<file path="config.mk">
export PLATFORM = ihp-sg13g2
export DESIGN_NAME = jtag_tap_param
export DESIGN_NICKNAME = d
export VERILOG_FILES = /design/src/rtl/jtag_tap_param.sv
export SDC_FILE = /design/constraint.sdc
export NUM_CORES = 1
export LEC_CHECK = 0
export BUFFER_PORTS_ARGS = -buffer_cell sg13g2_buf_4
export CELL_PAD_IN_SITES_DETAIL_PLACEMENT = 1
export CELL_PAD_IN_SITES_GLOBAL_PLACEMENT = 2
export CORE_ASPECT_RATIO = 0.75
export CORE_MARGIN = 17
export CORE_UTILIZATION = 38
export DETAILED_ROUTE_END_ITERATION = 10
export GPL_TIMING_DRIVEN = 0
export PLACE_DENSITY = 0.95
export SETUP_SLACK_MARGIN = 0.1
export SLEW_MARGIN = 20
export SYNTH_ARGS = -nofsm -noshare
export SYNTH_HDL_FRONTEND = slang
export SYNTH_SLANG_ARGS = --single-unit
</file>
<file path="constraint.sdc">
create_clock -name TCK -period 1.8 [get_ports TCK]
set_input_delay 0.27 -clock TCK [delete_from_list [all_inputs] [get_ports TCK]]
set_output_delay 0.27 -clock TCK [all_outputs]
set_load 0.03 [all_outputs]
</file>
<file path="src/rtl/jtag_tap_param.sv">
// IEEE 1149.1 TAP with IDCODE, BYPASS and NUM_DR generic DRs sharing one shift register.
// Capture-to-TDO takes half a TCK; there is no backpressure, and TMS/TDI are sampled on every rising TCK.
module jtag_tap_param #(
  parameter int                     IR_WIDTH   = 5,
  parameter int                     DR_WIDTH   = 32,
  parameter int                     NUM_DR     = 6,
  parameter logic [DR_WIDTH-1:0]    IDCODE_VAL = DR_WIDTH'(32'h1000_0003),
  parameter logic [IR_WIDTH-1:0]    IR_IDCODE  = IR_WIDTH'(5'h01),
  parameter logic [IR_WIDTH-1:0]    DR_BASE    = IR_WIDTH'(5'h02)
) (
  input  logic                        TCK,
  input  logic                        TRST,
  input  logic                        TMS,
  input  logic                        TDI,
  output logic                        TDO,
  output logic                        tdo_en,
  output logic [3:0]                  state_out,
  output logic [IR_WIDTH-1:0]         ir_value,
  input  logic [NUM_DR*DR_WIDTH-1:0]  dr_capture_data,
  output logic [NUM_DR*DR_WIDTH-1:0]  dr_update_data,
  output logic [NUM_DR-1:0]           dr_update
);

  localparam int OFFW = IR_WIDTH + 1;

  typedef enum logic [3:0] {
    TLR      = 4'hF, RTI      = 4'hC, SEL_DR   = 4'h7, CAP_DR   = 4'h6,
    SH_DR    = 4'h2, EX1_DR   = 4'h1, PAUSE_DR = 4'h3, EX2_DR   = 4'h0,
    UPD_DR   = 4'h5, SEL_IR   = 4'h4, CAP_IR   = 4'hE, SH_IR    = 4'hA,
    EX1_IR   = 4'h9, PAUSE_IR = 4'hB, EX2_IR   = 4'h8, UPD_IR   = 4'hD
  } tap_state_t;

  tap_state_t            state, state_nxt;
  logic [IR_WIDTH-1:0]   ir_shift;
  logic [DR_WIDTH-1:0]   dr_shift;
  logic [DR_WIDTH-1:0]   cap_val;
  logic [OFFW-1:0]       dr_off;
  logic [NUM_DR-1:0]     dr_sel;
  logic                  sel_idcode, sel_gen, sel_bypass;

  assign state_out = state;

  always_comb begin
    state_nxt = TLR;
    case (state)
      TLR:      state_nxt = TMS ? TLR      : RTI;
      RTI:      state_nxt = TMS ? SEL_DR   : RTI;
      SEL_DR:   state_nxt = TMS ? SEL_IR   : CAP_DR;
      CAP_DR:   state_nxt = TMS ? EX1_DR   : SH_DR;
      SH_DR:    state_nxt = TMS ? EX1_DR   : SH_DR;
      EX1_DR:   state_nxt = TMS ? UPD_DR   : PAUSE_DR;
      PAUSE_DR: state_nxt = TMS ? EX2_DR   : PAUSE_DR;
      EX2_DR:   state_nxt = TMS ? UPD_DR   : SH_DR;
      UPD_DR:   state_nxt = TMS ? SEL_DR   : RTI;
      SEL_IR:   state_nxt = TMS ? TLR      : CAP_IR;
      CAP_IR:   state_nxt = TMS ? EX1_IR   : SH_IR;
      SH_IR:    state_nxt = TMS ? EX1_IR   : SH_IR;
      EX1_IR:   state_nxt = TMS ? UPD_IR   : PAUSE_IR;
      PAUSE_IR: state_nxt = TMS ? EX2_IR   : PAUSE_IR;
      EX2_IR:   state_nxt = TMS ? UPD_IR   : SH_IR;
      UPD_IR:   state_nxt = TMS ? SEL_DR   : RTI;
      default:  state_nxt = TLR;
    endcase
  end

  // IDCODE wins if its opcode also falls inside the generic window; anything unmapped is BYPASS.
  always_comb begin
    dr_off     = {1'b0, ir_value} - {1'b0, DR_BASE};
    sel_idcode = (ir_value == IR_IDCODE);
    sel_gen    = !sel_idcode && (ir_value >= DR_BASE) && (dr_off < OFFW'(NUM_DR));
    sel_bypass = !sel_idcode && !sel_gen;
    dr_sel     = '0;
    cap_val    = '0;
    if (sel_idcode) cap_val = IDCODE_VAL;
    for (int k = 0; k < NUM_DR; k++) begin
      dr_sel[k] = sel_gen && (dr_off == OFFW'(k));
      if (dr_sel[k]) cap_val = dr_capture_data[k*DR_WIDTH +: DR_WIDTH];
    end
  end

  always_ff @(posedge TCK or negedge TRST) begin
    if (!TRST) begin
      state          <= TLR;
      ir_value       <= IR_IDCODE;
      ir_shift       <= '0;
      dr_shift       <= '0;
      dr_update_data <= '0;
      dr_update      <= '0;
    end else begin
      state     <= state_nxt;
      dr_update <= '0;
      case (state)
        CAP_IR: ir_shift <= {{(IR_WIDTH-2){1'b0}}, 2'b01};
        SH_IR:  ir_shift <= {TDI, ir_shift[IR_WIDTH-1:1]};
        UPD_IR: ir_value <= ir_shift;
        CAP_DR: dr_shift <= cap_val;
        SH_DR: begin
          if (sel_bypass) dr_shift[0] <= TDI;
          else            dr_shift    <= {TDI, dr_shift[DR_WIDTH-1:1]};
        end
        UPD_DR: begin
          dr_update <= dr_sel;
          for (int k = 0; k < NUM_DR; k++)
            if (dr_sel[k]) dr_update_data[k*DR_WIDTH +: DR_WIDTH] <= dr_shift;
        end
        default: ;
      endcase
      // Entering or sitting in TLR forces the IDCODE instruction.
      if (state_nxt == TLR) ir_value <= IR_IDCODE;
    end
  end

  always_ff @(negedge TCK or negedge TRST) begin
    if (!TRST) begin
      TDO    <= 1'b0;
      tdo_en <= 1'b0;
    end else if (state == SH_DR) begin
      TDO    <= dr_shift[0];
      tdo_en <= 1'b1;
    end else if (state == SH_IR) begin
      TDO    <= ir_shift[0];
      tdo_en <= 1'b1;
    end else begin
      TDO    <= 1'b0;
      tdo_en <= 1'b0;
    end
  end

endmodule

</file>
==> metrics, run 1 <==
status=completed; CP max FO=4; final core area utilization=0.562; worst vdd ir=8.15 mV; clock root buffer=buf_8; Pwr Total=between 15 and 20 mW; drt wl/cell=about 49 µm; Hold Violations, Final=0; pin count of the biggest net entering global routing=9; crit end category=flop; syn nets=1100; R2R Path Start=state_out[0]$_DFF_PN1_; RR Endpoint=tdo_en$_DFF_NN0_; Critical Path RT=approximately 1.1 ns; drt initial violations=657; Reg2Reg Depth=7; hold buffer count at CTS=0; setup ws final=roughly 0.035 ns; # Max-Cap Violations=0; I/O Buffers=403; PwrDens=564 mW/mm²; Clock Skew=roughly 0.033 ns; Final Wtd Congestion=0.607; distinct cell type count after synthesis=32; Inst Count DP=between 1000 and 1500; Seq/Total Area, Yosys=0.594; max-fanout violation count=0; fraction of layout cells with a size suffix above 1=0.395; Avg Inst Size Synth=22.5 µm²; Hold/Removal Path Class=in2reg; top cell type's share of synthesized area=0.594; dpl ws=-0.736 ns; Area growth, synth to finish=45.1%; Reg2Reg Setup Slack=roughly 0.035 ns; CP Data Arrival Time=1.07 ns; CTS tree=done; Cell Count, Final, Fillers Out=~1500; DP Wirelength=59.4 mm; DRT Wirelength=between 70 and 80 mm; vias in the first global route=approximately 11000; # H-tree levels=3; Post-Syn Instances=between 900 and 1000; DIE HEIGHT=234 µm; total number of vias=around 10000; # Taps=0; Finish-stage setup viols=0; Yosys top cell by area=dfrbpq_1; drt first pass iters=5; FF+latch count, synth=roughly 250; Skew-Pair Late Insertion Delay=approximately 0.32 ns; Starting Density=0.388; RSZ-0062 raised after global routing=true; Die ar.=a little over 0.07 mm²; CP startpoint kind=flop; min-delay src=TDI; Sink Count=~250; leakage=1580 nW; vias per inst=6.53; cts bufs inserted=40; drt drc=0; Floorplan Core Area=approximately 0.052 mm²; global-route wire length before repair=101 mm; Hold Crit Depth=3; Post-DP Area=0.0269 mm²; Rel. slew slack=0.838; die width=about 300 µm; Pins Over Slew Limit=0; Worst Tran Pin Value=0.406 ns; initial antenna violation count=0; CTS Buffer Depth=3; WS Path Type=reg2reg; WHS Endpoint=ir_shift[4]$_DFFE_PN0P_; Final Instance Area=0.0294 mm²; number of diodes=0; synth top area cells=dfrbpq_1 59%, mux2_1 17%, a221oi_1 4.4%, o21ai_1 3.6%, nand2_1 2.9%; clock slew at reported path FFs=0.03 ns; YS warnings=1; Final ANT Viol Nets=0; commonest register cell after synthesis=dfrbpq_1; Final #Nets=between 1500 and 2000; mapped cell area=0.0203 mm²; All-Layer GR Usage=0.132; # IOs=405; GRT Residual Overflow=0; Rows=52
cell usage after synthesis, types with 9 or more instances:
| cell | count |
|---|---|
| a21o_1 | 30 |
| a221oi_1 | 62 |
| a22oi_1 | 32 |
| and2_1 | 12 |
| buf_1 | 35 |
| buf_2 | 25 |
| buf_4 | 14 |
| dfrbpq_1 | 246 |
| inv_1 | 37 |
| mux2_1 | 189 |
| nand2_1 | 82 |
| nor2_1 | 9 |
| o21ai_1 | 81 |
logic make-up after synthesis:
family,share of synthesized area
muxes,0.173
buffers and inverters,0.0585
DFF,0.594
AOI/OAI and AO/OA,0.121
and+or+nand+nor,0.0544
sequential cells by signal, summed over array words and instances (netlist names):
signal	flops
dr_update_data	192
dr_shift	32
TDO	1
tdo_en	1
state_out	4
ir_value	5
ir_shift	5
dr_update	6
cell type report:
| class | instances | area (µm²) |
|---|---|---|
| buffer | 84 | 1040 |
| timing repair buffer | 546 | 7350 |
| sequential | 246 | 12100 |
| inverter | 39 | 221 |
| clock inverter | 3 | 18.1 |
| clock buffer | 41 | 1660 |
| fill | 3115 | 22900 |
| multi-input combinational | 534 | 7090 |
how the worst max path moves through the flow:
stage	start	to	slack [ns]
2_1_floorplan	state_out[0]$_DFF_PN1_	TDO$_DFF_NN0_	0.12
3_3_place_gp	TRST	tdo_en$_DFF_NN0_	-1.05
3_5_place_dp	ir_value[1]$_DFFE_PN0P_	dr_update_data[185]$_DFFE_PN0P_	-0.74
4_1_cts	TDO$_DFF_NN0_	TDO	0.01
5_1_grt	TDO$_DFF_NN0_	TDO	-0.01
6_report	state_out[0]$_DFF_PN1_	tdo_en$_DFF_NN0_	0.04
worst max-delay path: stages, from the launching register on:
cell and delay, ns:
dfrbpq_1 0.17, buf_2 0.08, buf_8 0.07, nor2b_2 0.12
buf_1 0.10, buf_1 0.08, buf_1 0.07, and2_1 0.09
stage by stage:
stage	hold WS, ns	setup TNS, ns
final	0.165	0
after global routing	0.154	-0.0222
after CTS	0.153	0
after detailed placement	0.279	-41.71
after global placement	0.275	-64.75
after floorplan	0.277	0
routing by layer:
metal | GRT usage | part of all wire | wire (µm) | up-vias
Metal3 | 0.227 | 0.48 | 34800 | 194
Metal5 | 0 | 0.000027 | 2 | -
Metal4 | 0.00242 | 0.022 | 1600 | 2
Metal1 | - | - | - | 4657
Metal2 | 0.305 | 0.50 | 36800 | 4898
cell usage in the layout (no fill, tap or decap), drive strengths merged:
master,count
a21o,30
a21oi,9
a221oi,62
a22oi,32
and2,12
and4,1
buf,671
dfrbpq,246
inv,42
mux2,189
mux4,2
nand2,83
nand2b,4
nand3,5
nand3b,1
nor2,9
nor2b,1
nor3,5
nor4,6
o21ai,81
or2,1
or4,1
report_power, final:
part           switching [mW]  total, mW  internal, mW
clock network            1.65       4.60          2.95
registers               0.301       8.38          8.08
logic                    2.05       3.64          1.59
total                    4.00       16.6          12.6
repair_timing:
| item | in CTS | in global routing |
|---|---|---|
| endpoints found under the setup margin | 200 | 142 |
| setup buffers | 22 | 14 |
| resized for setup | 80 | 60 |
| pin swaps | 8 | 11 |
Power figures use the tool's default switching activity.
==> run 2, diff against run 1 <==
CELL_PAD_IN_SITES_DETAIL_PLACEMENT = not set   (was 1)
CELL_PAD_IN_SITES_GLOBAL_PLACEMENT = not set   (was 2)
CORE_UTILIZATION = 56   (was 38)
==> metrics, run 2 (synthesized netlist as in run 1, its figures left out) <==
Final Wtd Congestion=0.634; vias per inst=7.42; Fill cells=approximately 1100; RSZ-0062 raised after global routing=true; R2R Path Start=state_out[0]$_DFF_PN1_; vias in the first global route=10600; drt wl/cell=50.7 µm; Critical Path RT=1.11 ns; # Max-Cap Violations=0; cts bufs inserted=40; Final ANT Viol Nets=0; final core area utilization=0.822; number of diodes=0; Cell Count, Final, Fillers Out=about 1500; CTS tree=done; # H-tree levels=3; GRT Residual Overflow=0; # Taps=0; Sink Count=around 250; CP Data Arrival Time=1.12 ns; worst vdd ir=7.73 mV; Rows=43; dpl ws=-0.573 ns; WS Path Type=reg2reg; Hold Violations, Final=0; I/O Buffers=403; drt drc=0; Rel. slew slack=0.832; CP max FO=4; crit end category=flop; DIE HEIGHT=about 200 µm; RR Endpoint=TDO$_DFF_NN0_; CP startpoint kind=flop; largest registers=dr_update_data x192, dr_shift x32, dr_update x6; Die ar.=between 0.05 and 0.06 mm²; Floorplan Core Area=approximately 0.036 mm²; max-fanout violation count=0; fraction of layout cells with a size suffix above 1=0.390; Starting Density=0.569; Finish-stage setup viols=1; Worst Tran Pin Value=0.421 ns; Clock Skew=approximately 0.046 ns; setup ws final=-0.0105 ns; Multi-input gate area=between 0.007 and 0.008 mm²; Reg2Reg Setup Slack=-0.01 ns; All-Layer GR Usage=0.184; DP Wirelength=54.0 mm; PwrDens=571 mW/mm²; Skew-Pair Late Insertion Delay=around 0.34 ns; commonest non-fill, non-tap cell in the layout=buf_4; Hold/Removal Path Class=in2reg; clock slew at reported path FFs=0.04 ns; pin count of the biggest net entering global routing=9; most frequent cells in the layout=433 x buf_4, 244 x dfrbpq_1, 189 x mux2_1; hold buffer count at CTS=0; status=finished, violations left; FF/Latch Area=0.0121 mm²; Final #Nets=1682; Reg with most FFs=dr_update_data; drt first pass iters=5; DRT Wirelength=between 70 and 80 mm; CTS Buffer Depth=3; Inst Count DP=1415; total number of vias=11000; Reg2Reg Depth=6; min-delay src=TDI; Area growth, synth to finish=44.3%; Hold Crit Depth=3; # IOs=405; drt initial violations=1198; global-route wire length before repair=101 mm; clock root buffer=buf_8; initial antenna violation count=0; Pins Over Slew Limit=0; die width=254 µm; WHS Endpoint=ir_shift[4]$_DFFE_PN0P_; Largest register FFs=192; failing checks=negative setup slack; leakage=740 nW
==> run 2: changes by cell type in the layout (fill, tap and decap cells not counted), moves of 2 or more <==
cell and delta:
dfrbpq_1 +2, buf_4 -3, buf_1 +3, buf_8 -7
dfrbpq_2 -2
==> run 2: layer usage <==
layer / wire length (µm) / global-route usage / vias to the layer above / part of all wire
Metal1: - / - / 4644 / -
Metal4: 6540 / 0.0195 / 25 / 0.087
Metal2: 36800 / 0.462 / 5574 / 0.49
Metal5: 263 / 0 / - / 0.0035
Metal3: 31800 / 0.277 / 776 / 0.42
==> run 2: worst max-delay path: stages (launching register included) <==
cell and delay (ns):
dfrbpq_1 0.18, buf_2 0.09, buf_8 0.07, nor2b_2 0.14
and2_1 0.14, a22oi_1 0.11, nor2_1 0.10
==> run 2: worst max-delay path by stage <==
stage	startpoint	endpoint	slack [ns]	cells past startpoint
CTS	TDO$_DFF_NN0_	TDO	-0.003	1
global placement	TRST	TDO$_DFF_NN0_	-1.01	1
finish	state_out[0]$_DFF_PN1_	TDO$_DFF_NN0_	-0.01	6
floorplan	state_out[0]$_DFF_PN1_	TDO$_DFF_NN0_	0.12	5
detailed placement	ir_value[1]$_DFFE_PN0P_	dr_update_data[191]$_DFFE_PN0P_	-0.57	12
global route	state_out[0]$_DFF_PN1_	TDO$_DFF_NN0_	-0.05	6
==> run 2: stage by stage <==
stage          power [mW]  hold WS, ns  cell area [µm²]   TNS, ns
5_1_grt              17.0        0.187            29300    -0.113
3_3_place_gp         11.2        0.275            26100    -45.22
6_report             16.7        0.205            29300   -0.0105
2_1_floorplan        9.98        0.277            20300         0
4_1_cts              16.2        0.162            29000  -0.00340
3_5_place_dp         11.4        0.279            26900    -22.64
==> run 2: final cells by class <==
class                   instances  area share
clock inverters                 3    0.000619
repair buffers                539       0.246
multi-input cells             534       0.242
flip-flops and latches        246       0.412
clock buffers                  41      0.0568
inverters                      39     0.00743
plain buffers                  84      0.0356
==> run 2: where the power goes <==
group | switching (mW) | internal [mW]
clock | 1.72 | 2.95
combinational | 2.08 | 1.54
sequential | 0.345 | 8.08
==> run 2: what timing repair did <==
action / in CTS / in global routing
setup buffers: 16 / 12
endpoints found under the setup margin: 182 / 119
pin swaps: 7 / 16
gates resized for setup: 64 / 46
==> run 3, diff against run 2 <==
CORE_UTILIZATION = 52   (was 56)
PLACE_DENSITY = 0.92   (was 0.95)
RECOVER_POWER = 25   (was not set)
clock period = 1.7 ns   (was 1.8 ns; I/O delays follow)
==> metrics, run 3 (synthesized netlist as in run 1, its figures left out) <==
Sink Count=246; Final ANT Viol Nets=0; vias per inst=7.01; Worst Tran Pin Value=0.322 ns; vias in the first global route=10500; # Taps=0; Critical Path RT=between 1 and 1.5 ns; worst vdd ir=7.82 mV; DRT Wirelength=between 60 and 70 mm; min-delay src=TDI; CP Data Arrival Time=1.44 ns; DP Wirelength=between 50 and 60 mm; drt initial violations=819; die width=262 µm; GRT Residual Overflow=0; Die ar.=0.0538 mm²; # H-tree levels=3; commonest non-fill, non-tap cell in the layout=buf_4; setup tns final=0 ns; Area growth, synth to finish=44.0%; Post-DP Area=about 0.027 mm²; I/O Buffers=403; max-fanout violation count=0; cts bufs inserted=40; Finish-stage setup viols=0; leakage=867 nW; clock slew at reported path FFs=0.03 ns; Floorplan Core Area=0.0378 mm²; # Max-Cap Violations=0; Crit. Startpoint=TDO$_DFF_NN0_; WP buf/inv=1; Reg2Reg Setup Slack=0.01 ns; worst path cell trace=buf_8; Clock Skew=0.0370 ns; Pwr Total=17.5 mW; Starting Density=0.536; status=completed; WS Path Type=reg2out; Skew-Pair Late Insertion Delay=around 0.33 ns; Hold Crit Depth=3; # IOs=405; Hold Violations, Final=0; PwrDens=approximately 600 mW/mm²; All-Layer GR Usage=0.164; number of diodes=0; CP max stage cell=dfrbpq_2; CTS Buffer Depth=3; Reg2Reg Depth=6; drt wl/cell=about 47 µm; CP startpoint kind=flop; fraction of layout cells with a size suffix above 1=0.380; dominant delay contributor by cell family on the critical path=flip-flops; CP max FO=1; Rows=44; initial antenna violation count=0; Final Wtd Congestion=approximately 0.62; Final #Nets=1684; global-route wire length before repair=96.7 mm; Fill cells=approximately 1300; drt drc=0; WHS Endpoint=ir_shift[4]$_DFFE_PN0P_; pin count of the biggest net entering global routing=9; DIE HEIGHT=between 200 and 250 µm; Pins Over Slew Limit=0; most frequent cells in the layout=412 x buf_4, 241 x dfrbpq_1, 189 x mux2_1; wire length on Metal2=34.0 mm; RR Endpoint=TDO$_DFF_NN0_; crit end category=primary output; Hold/Removal Path Class=in2reg; CTS tree=done; WL Metal3=31.4 mm; Reg with most FFs=dr_update_data; largest registers=dr_update_data x192, dr_shift x32, dr_update x6; clock root buffer=buf_8; slowest stage delay, CP=0.19 ns; Largest register FFs=192; Final Instance Area=0.0292 mm²; drt first pass iters=4; Rel. slew slack=0.871; RSZ-0062 raised after global routing=true; total number of vias=10400; R2R Path Start=state_out[0]$_DFF_PN1_; Metal4 WL=4.06 mm
==> run 3: layer usage <==
layer,GRT usage,share of wire
Metal5,0.00109,0.0023
Metal4,0.00932,0.058
Metal3,0.266,0.45
Metal2,0.393,0.49
==> run 3: report_power, final <==
group	total, mW	switching (mW)	internal, mW
combinational	3.73	2.11	1.62
sequential	8.89	0.329	8.56
clock	4.90	1.77	3.13
==> run 3: worst max path at each step <==
| stage | slack [ns] | cells after the start | endpoint |
|---|---|---|---|
| 2_1_floorplan | 0.11 | 5 | TDO$_DFF_NN0_ |
| 3_3_place_gp | -1.06 | 1 | TDO$_DFF_NN0_ |
| 3_5_place_dp | -0.73 | 11 | dr_update_data[185]$_DFFE_PN0P_ |
| 4_1_cts | -0.03 | 1 | tdo_en |
| 5_1_grt | -0.06 | 1 | TDO |
| 6_report | 0.0002 | 1 | TDO |
==> run 3: area by class of cell <==
cell class	count	area (µm²)	share of cell area
Timing Repair Buffer	541	7130	0.244
Clock buffer	41	1660	0.0569
Buffer	84	1050	0.0358
Clock inverter	3	18.1	0.000621
Multi-Input combinational cell	534	7090	0.243
Inverter	39	218	0.00745
Sequential cell	246	12100	0.413
==> run 3: repair_timing <==
item                                    CTS  global route
resized for setup                        87            50
endpoints found under the setup margin  202           151
setup buffers                            18            13
hold buffers                              0             0
pin swaps                                10            17
==> run 3: through the flow <==
step,instances,utilization,setup slack [ns],hold slack (ns)
after floorplan,904,-,0.106,0.277
after global placement,1307,0.691,-1.06,0.275
after detailed placement,1415,0.712,-0.728,0.278
after CTS,1475,0.768,-0.0288,0.130
after global routing,1488,0.772,-0.0574,0.130
final,1488,0.772,0.000220,0.144
